--- src/rtl/pipe_pkg.sv ---
// Shared encodings for the EX/WB pipeline controller: instruction field
// positions, opcode classes, ALU function codes, branch sub-ops and the
// decoded-instruction record.
package pipe_pkg;

  localparam int IR_W = 16;
  localparam int RA_W = 3;

  // Instruction field bit positions.
  localparam int CLS_HI = 15;
  localparam int CLS_LO = 14;
  localparam int RD_HI  = 13;
  localparam int RD_LO  = 11;
  localparam int RS_HI  = 10;
  localparam int RS_LO  = 8;
  localparam int RT_HI  = 7;
  localparam int RT_LO  = 5;
  localparam int FN_HI  = 4;
  localparam int FN_LO  = 0;

  // Opcode class in ir[15:14].
  typedef enum logic [1:0] {
    CLS_R    = 2'b00,
    CLS_LI   = 2'b01,
    CLS_BR   = 2'b10,
    CLS_ADDI = 2'b11
  } op_cls_e;

  // R-type function codes the ALU implements.
  localparam logic [4:0] FN_ADD = 5'b00010;
  localparam logic [4:0] FN_CMP = 5'b00100;
  localparam logic [4:0] FN_MLT = 5'b00101;

  // Branch sub-op carried in the rd field of a class-10 instruction.
  localparam logic [RA_W-1:0] BR_OP_B   = 3'b000;
  localparam logic [RA_W-1:0] BR_OP_BNZ = 3'b001;
  localparam logic [RA_W-1:0] BR_OP_BZ  = 3'b010;

  typedef enum logic [1:0] {
    BR_NONE,
    BR_ALWAYS,
    BR_NZ,
    BR_Z
  } br_kind_e;

  // Bubble encoding: matches no ALU case, so the ALU result register holds.
  localparam logic [IR_W-1:0] NOP_ENC = 16'h0000;

  typedef struct packed {
    logic            writes_rd;
    logic [RA_W-1:0] rd;
    logic [RA_W-1:0] rs;
    logic [RA_W-1:0] rt;
    logic            uses_rs;
    logic            uses_rt;
    logic            is_branch;
    br_kind_e        br_kind;
  } dec_t;

  // Branch outcome given the kind and the operand-1 value seen in EX.
  function automatic logic br_taken(input br_kind_e kind,
                                    input logic [IR_W-1:0] sr1);
    logic taken;
    case (kind)
      BR_ALWAYS: taken = 1'b1;
      BR_NZ:     taken = (sr1 != '0);
      BR_Z:      taken = (sr1 == '0);
      default:   taken = 1'b0;
    endcase
    return taken;
  endfunction

endpackage

--- src/rtl/pipe_ctrl_decode.sv ---
// Combinational instruction decoder: register usage and branch kind.
// One copy each for the ID, EX and WB instructions.
module instr_decode
  import pipe_pkg::*;
(
  input  logic [IR_W-1:0] ir,
  output dec_t            dec
);

  // Classify the instruction and report which registers it reads/writes.
  always_comb begin
    // NOTE: every field gets a default before the case so no path leaves
    // a field unassigned, which would otherwise infer a latch.
    dec           = '0;
    dec.rd        = ir[RD_HI:RD_LO];
    dec.rs        = ir[RS_HI:RS_LO];
    dec.rt        = ir[RT_HI:RT_LO];
    dec.br_kind   = BR_NONE;
    case (op_cls_e'(ir[CLS_HI:CLS_LO]))
      CLS_ADDI: begin
        dec.writes_rd = 1'b1;
        dec.uses_rs   = 1'b1;
      end
      CLS_R: begin
        if (ir[FN_HI:FN_LO] == FN_ADD || ir[FN_HI:FN_LO] == FN_CMP ||
            ir[FN_HI:FN_LO] == FN_MLT) begin
          dec.writes_rd = 1'b1;
          dec.uses_rs   = 1'b1;
          dec.uses_rt   = 1'b1;
        end
      end
      CLS_LI: begin
        // LI needs the rs field to be zero; anything else is a NOP.
        if (ir[RS_HI:RS_LO] == '0) dec.writes_rd = 1'b1;
      end
      CLS_BR: begin
        case (ir[RD_HI:RD_LO])
          BR_OP_B: begin
            if (ir[RS_HI:RS_LO] == '0) dec.br_kind = BR_ALWAYS;
          end
          BR_OP_BNZ: begin
            dec.br_kind = BR_NZ;
            dec.uses_rs = 1'b1;
          end
          BR_OP_BZ: begin
            dec.br_kind = BR_Z;
            dec.uses_rs = 1'b1;
          end
          default: ;
        endcase
      end
      default: ;
    endcase
    dec.is_branch = (dec.br_kind != BR_NONE);
  end

endmodule

--- src/rtl/pipe_ctrl.sv ---
// EX/WB sequencing controller: issues ID instructions to the ALU, stalls on
// RAW hazards, selects forwarding, resolves branches in WB and drives
// register-file writeback plus a retired-instruction counter.
module pipe_ctrl
  import pipe_pkg::*;
#(
  parameter int              CNT_W  = 16,
  parameter logic [IR_W-1:0] NOP_IR = NOP_ENC
) (
  input  logic             CLK,
  input  logic             RSTN,
  input  logic [IR_W-1:0]  id_ir,
  input  logic             id_valid,
  input  logic [IR_W-1:0]  ex_sr1,
  output logic [IR_W-1:0]  ex_ir,
  output logic             pc_en,
  output logic             id_en,
  output logic             id_flush,
  output logic             fwd_sr1,
  output logic             fwd_sr2,
  output logic             wb_we,
  output logic [RA_W-1:0]  wb_addr,
  output logic             pc_load,
  output logic [CNT_W-1:0] retired
);

  logic            ex_valid;
  logic [IR_W-1:0] wb_ir;
  logic            wb_valid;
  logic            wb_taken;

  dec_t id_dec;
  dec_t ex_dec;
  dec_t wb_dec;

  logic raw_hit;
  logic flush;
  logic stall;
  logic issue;
  logic ex_live;
  logic ex_taken;

  instr_decode u_id_dec (.ir(id_ir), .dec(id_dec));
  instr_decode u_ex_dec (.ir(ex_ir), .dec(ex_dec));
  instr_decode u_wb_dec (.ir(wb_ir), .dec(wb_dec));

  // Hazard, flush and branch-resolution decisions for this cycle.
  always_comb begin
    // The EX result is only in the ALU register at the end of EX, so a
    // dependent ID instruction must wait one cycle.
    raw_hit  = id_valid && ex_valid && ex_dec.writes_rd &&
               ((id_dec.uses_rs && (id_dec.rs == ex_dec.rd)) ||
                (id_dec.uses_rt && (id_dec.rt == ex_dec.rd)));
    // A taken branch in WB kills the wrong-path instructions in EX and ID,
    // so it wins over any stall.
    flush    = wb_taken;
    stall    = raw_hit && !flush;
    issue    = !stall && !flush;
    ex_live  = ex_valid && !flush;
    ex_taken = ex_dec.is_branch && br_taken(ex_dec.br_kind, ex_sr1);
  end

  // Control, forwarding and writeback outputs.
  always_comb begin
    pc_en    = !stall;
    id_en    = !stall;
    id_flush = flush;
    pc_load  = flush;
    fwd_sr1  = !flush && wb_valid && wb_dec.writes_rd && (wb_dec.rd == id_dec.rs);
    fwd_sr2  = !flush && wb_valid && wb_dec.writes_rd && (wb_dec.rd == id_dec.rt);
    wb_we    = wb_valid && wb_dec.writes_rd;
    wb_addr  = wb_valid ? wb_dec.rd : '0;
  end

  // EX and WB slot registers and the retired counter.
  always_ff @(posedge CLK) begin
    // NOTE: state updates use non-blocking assignments so every register
    // samples pre-edge values, matching the hardware's simultaneous update.
    if (!RSTN) begin
      ex_ir    <= NOP_IR;
      ex_valid <= 1'b0;
      wb_ir    <= NOP_IR;
      wb_valid <= 1'b0;
      wb_taken <= 1'b0;
      retired  <= '0;
    end else begin
      if (issue) begin
        ex_ir    <= id_ir;
        ex_valid <= id_valid;
      end else begin
        ex_ir    <= NOP_IR;
        ex_valid <= 1'b0;
      end
      wb_ir    <= ex_ir;
      wb_valid <= ex_live;
      wb_taken <= ex_live && ex_taken;
      if (wb_valid) retired <= retired + CNT_W'(1);
    end
  end

endmodule

--- config.mk ---
export PLATFORM = ihp-sg13g2
export DESIGN_NAME = pipe_ctrl
export DESIGN_NICKNAME = d
export VERILOG_FILES = /design/src/rtl/pipe_pkg.sv /design/src/rtl/pipe_ctrl_decode.sv /design/src/rtl/pipe_ctrl.sv
export SDC_FILE = /design/constraint.sdc
export NUM_CORES = 1
export LEC_CHECK = 0
export BUFFER_PORTS_ARGS = -buffer_cell sg13g2_buf_2
export CAP_MARGIN = 40
export CORE_MARGIN = 20
export CORE_UTILIZATION = 51
export DETAILED_ROUTE_END_ITERATION = 12
export PLACE_DENSITY = 0.81
export SKIP_CTS_REPAIR_TIMING = 1
export SLEW_MARGIN = 10
export SYNTH_ARGS = -nofsm -noshare
export SYNTH_HDL_FRONTEND = slang
export SYNTH_SLANG_ARGS = --single-unit
--- constraint.sdc ---
create_clock -name CLK -period 1.87 [get_ports CLK]
set_input_delay 0.4675 -clock CLK [delete_from_list [all_inputs] [get_ports CLK]]
set_output_delay 0.4675 -clock CLK [all_outputs]
set_load 0.005 [all_outputs]
[Word-level counts from Yosys, hierarchy flattened]
Index checks and enable logic that the tools add are counted.
Storage, ports and cells
  register bits: 51
  bits of input ports: 35
Cells by class
  $add $sub $neg: 1
  equal/unequal tests: 27
  muxes and demuxes: 15
  reduce and logical (&&, ||, !) cells: 35
Operators by type and width (count)
  5-bit by 3-bit equality test with 1-bit output, second input constant: 6
  16-bit by 1-bit adder with 16-bit output, second input constant: 1
  16-bit zero test: 1
  16-bit nonzero test: 1
  5-bit by 2-bit equality test with 1-bit output, second input constant: 3
  1-bit logical AND: 15
  2-bit equality test, second input constant: 7
  3-bit equality test: 4
  1-bit case mux with 3 select lines: 4
  3-bit zero test: 3
  1-bit logical OR: 7
  1-bit 2-to-1 mux: 7
  2-bit by 1-bit equality test with 1-bit output, second input constant: 3
  3-bit by 1-bit equality test with 1-bit output, second input constant: 2
  3-bit by 2-bit equality test with 1-bit output, second input constant: 2
  2-bit zero test: 3
  2-bit case mux with 3 select lines: 1
  2-bit 2-to-1 mux: 2
  3-bit 2-to-1 mux: 1
  1-bit zero test: 2
  2-bit AND reduction: 1
  2-bit nonzero test: 1
  2-bit OR reduction: 1

[Depth between registers and ports, before layout]
  depth in word-level cells: 12
  gate-level depth with buffers: 7
  gate-level depth less buffers: 5

[Hierarchy]
Synthesis repeated with hierarchy kept, for this count alone.
Unflattened totals
  cell total of the unflattened synthesis: 292
  area total of the unflattened synthesis: 4853.4 µm²
Modules (own cells, without submodules)
  pipe_ctrl: instances 1, cells each 208, area each 4069.7 µm², seq. area each 2498.4 µm²
  instr_decode: instances 3, cells each 28, area each 261.2 µm², seq. area each 0.0 µm²

[Least setup slack after synthesis]
Ideal clock, no wire load.
  path type: input -> output
  start point: in id_ir[5]
  end point: out pc_en
  arrival time: 1.332 ns
  required time: 1.402 ns
  slack: 0.071 ns
  stages: 7
  path through: xor2_1 nor4_2 nor2_1 nor4_2 buf_8 inv_1 buf_1
Between the ends
  longest elaborated chain between the ends: 6
Ends and longest elaborated chain
  start: declaration: RTL line pipe_ctrl.sv:12  | input logic [IR_W-1:0] id_ir,
  3-bit equality test: RTL line pipe_ctrl.sv:53  | (id_dec.uses_rt && (id_dec.rt == ex_dec.rd)));
  1-bit logical AND: RTL line pipe_ctrl.sv:53
  1-bit logical OR: RTL line pipe_ctrl.sv:52  | ((id_dec.uses_rs && (id_dec.rs == ex_dec.rd)) ||
  1-bit logical AND: RTL line pipe_ctrl.sv:51  | raw_hit = id_valid && ex_valid && ex_dec.writes_rd &&
  1-bit logical AND: RTL line pipe_ctrl.sv:57  | stall = raw_hit && !flush;
  1-bit zero test
  end: declaration: RTL line pipe_ctrl.sv:16  | output logic pc_en,
No other way between the ends.

[Worst setup path in the final report]
  start point: in id_ir[5]
  end point: out id_en
Between the ends
  longest elaborated chain between the ends: 6
Ends and longest elaborated chain
  3-bit equality test: RTL line pipe_ctrl.sv:53
  1-bit logical AND: RTL line pipe_ctrl.sv:53
  1-bit logical OR: RTL line pipe_ctrl.sv:52
  1-bit logical AND: RTL line pipe_ctrl.sv:51
  1-bit logical AND: RTL line pipe_ctrl.sv:57
  1-bit zero test: RTL line pipe_ctrl.sv:66  | id_en = !stall;
  end: declaration: RTL line pipe_ctrl.sv:17  | output logic id_en,
No other way between the ends.

==> impl_metrics.json <==
{
  "status": "complete, no violations",
  "grt_max_degree": 9,
  "synth.yosys.seq_area_share": 0.579,
  "fin_crit_ns": 1.67,
  "criticalPathCategory": "in -> out",
  "gp_congestion": 0.574,
  "synth_largest_area_cell": "dfrbpq_1",
  "setup_tns_ns": 0,
  "max_slew.worst_pin.slew_ns": 0.240,
  "overflow": 0,
  "max-cap-violations": 0,
  "synth_top_area_share": 0.579,
  "hold_viol_final": 0,
  "dr.pass1.iters": 4,
  "clockBufferDepth": 2,
  "cts_root_buf": "buf_4",
  "yosys_warnings": 1,
  "rsz0062_at_grt": "no",
  "final-setup-viol-count": 0,
  "grt_pass1_vias": 1754,
  "arrival_ns": 1.20,
  "ir_drop_uv": 1980,
  "hpwl_um": 6540,
  "drv_fanout": 0,
  "port-buffer-count": 76,
  "cts_inserted_buffers": 9,
  "wire_per_inst_um": 22.4,
  "viasPerCell": 4.87,
  "fp.coreArea_mm2": 0.00738,
  "syn_area_mm2": 0.00406,
  "syn_to_final_growth_pct": 28.6,
  "ys_ff_latch": 48,
  "finalWirelength_um": 7880,
  "first_iter_violations": 89,
  "ios": 77,
  "fin_skew_ns": 0.00218,
  "slew_viol_final": 0,
  "synthCells": 218,
  "cp_max_fo": 3,
  "path_clk_slew_ns": 0.04,
  "drive_above_1_share": 0.256,
  "fin_nets": 389,
  "grt_first_pass_wirelength_um": 11600,
  "r2r_slack_ns": 0.52,
  "slew_headroom": 0.904,
  "cp.required_ns": 1.40,
  "power_density_mw_per_mm2": 371,
  "syn_area_per_cell_um2": 18.6,
  "track_usage": 0.0661,
  "setup.worst_path.end_class": "output port",
  "fillers": 344,
  "min_period_over_period": 0.892,
  "place_inst": 343,
  "cp-start-kind": "input port",
  "die_w_um": 129,
  "clk_latency_ns": 0.22,
  "cts_tree": "built",
  "htreeDepth": 3,
  "std_cell_rows": 22,
  "initial_utilization": 0.550,
  "diodes": 0,
  "route.antenna.remaining_nets": 0,
  "synth.distinct_cells": 25,
  "synthTopCellsByArea": "dfrbpq_1 (58%), and2_1 (7.4%), xnor2_1 (6.8%)",
  "cts_sinks": 48,
  "drc": 0,
  "die_h_um": 129,
  "ys.flop_type": "dfrbpq_1",
  "fmax_mhz": 599,
  "tap_cells": 0,
  "p_leak_nw": 165,
  "antenna_found_initial": 0,
  "die_area_mm2": 0.0167,
  "layout.cells.non_filler": 352,
  "hold_class": "reg -> reg",
  "num_vias": 1714
}
[critical path, stage by stage]
cell and delay (ns):
buf_2 0.07, xor2_1 0.10, nor4_2 0.14, nor2_1 0.09
nor4_2 0.17, inv_1 0.07, buf_2 0.09
[power breakdown]
part           internal, mW  switching (mW)  total [mW]
clock                 0.177           0.202       0.379
sequential             1.42          0.0169        1.44
combinational        0.0610          0.0616       0.123
total                  1.66           0.280        1.94
[state kept, by name, summed over array words and instances, names as in the netlist]
name,count
wb_valid,1
retired,16
ex_ir,16
ex_valid,1
id_flush,1
wb_ir,13
[final cells by class]
class / instances / area [µm²] / area share
Timing Repair Buffer: 86 / 762 / 0.146
Multi-Input combinational cell: 158 / 1610 / 0.308
Inverter: 3 / 16.3 / 0.00313
Sequential cell: 48 / 2350 / 0.451
Tie cell: 48 / 348 / 0.0668
Clock buffer: 9 / 131 / 0.0250
[Yosys cell counts, types with 2 or more instances]
cell type  instances
a21oi_1            2
and2_1            33
buf_1              7
dfrbpq_1          48
inv_1              3
mux2_1             2
nand2_1           24
nand3_1            9
nand4_1            6
nor2_1            16
nor2b_1            5
nor3_1            16
nor4_1             5
nor4_2             2
o21ai_1            3
xnor2_1           19
xor2_1            10
[metrics by stage]
stage | power, mW | setup WS [ns] | hold slack (ns) | area [µm²] | utilization
after floorplan | 1.51 | 0.0706 | 0.273 | 4400 | -
final | 1.94 | 0.201 | 0.288 | 5220 | 0.707
after detailed placement | 1.57 | 0.198 | 0.276 | 5090 | 0.689
after global placement | 1.57 | 0.205 | 0.271 | 5090 | 0.689
after global routing | 2.00 | 0.129 | 0.299 | 5220 | 0.707
after CTS | 1.95 | 0.194 | 0.285 | 5220 | 0.707
[logic make-up (layout without fill, tap and decap cells)]
group                  count (synthesis)  after routing  synth area share
buffers and inverters                 11             98            0.0224
AO/OA/AOI/OAI                          6              6            0.0138
AND/OR/NAND/NOR                      120            120             0.265
other                                  1             48           0.00179
multiplexers                           3              3            0.0139
XOR/XNOR                              29             29             0.104
flip-flops                            48             48             0.579
[routing by layer]
layer   vias to the layer above  GRT usage  wire length [µm]
Metal4                        0          0                83
Metal3                       14      0.104              3550
Metal5                        -          0                 0
Metal2                      719      0.168              4250
Metal1                      981          -                 -
[worst paths after layout]
path	startpoint	end	depth (start not counted)
max	id_ir[5]	id_en	7
min	ex_ir[3]	wb_ir[3]	1
max reg2reg	ex_ir[11]	ex_ir[15]	7
min reg2reg	ex_ir[3]	wb_ir[3]	1
[cells in the final DEF (no fill, tap or decap), types with 10 or more instances in the layout]
master    instances
nor2_1           16
tiehi            48
xnor2_1          19
dfrbpq_1         48
and2_1           33
buf_1            10
xor2_1           10
nor3_1           16
nand2_1          24
buf_2            76
Power figures use the tool's default switching activity.
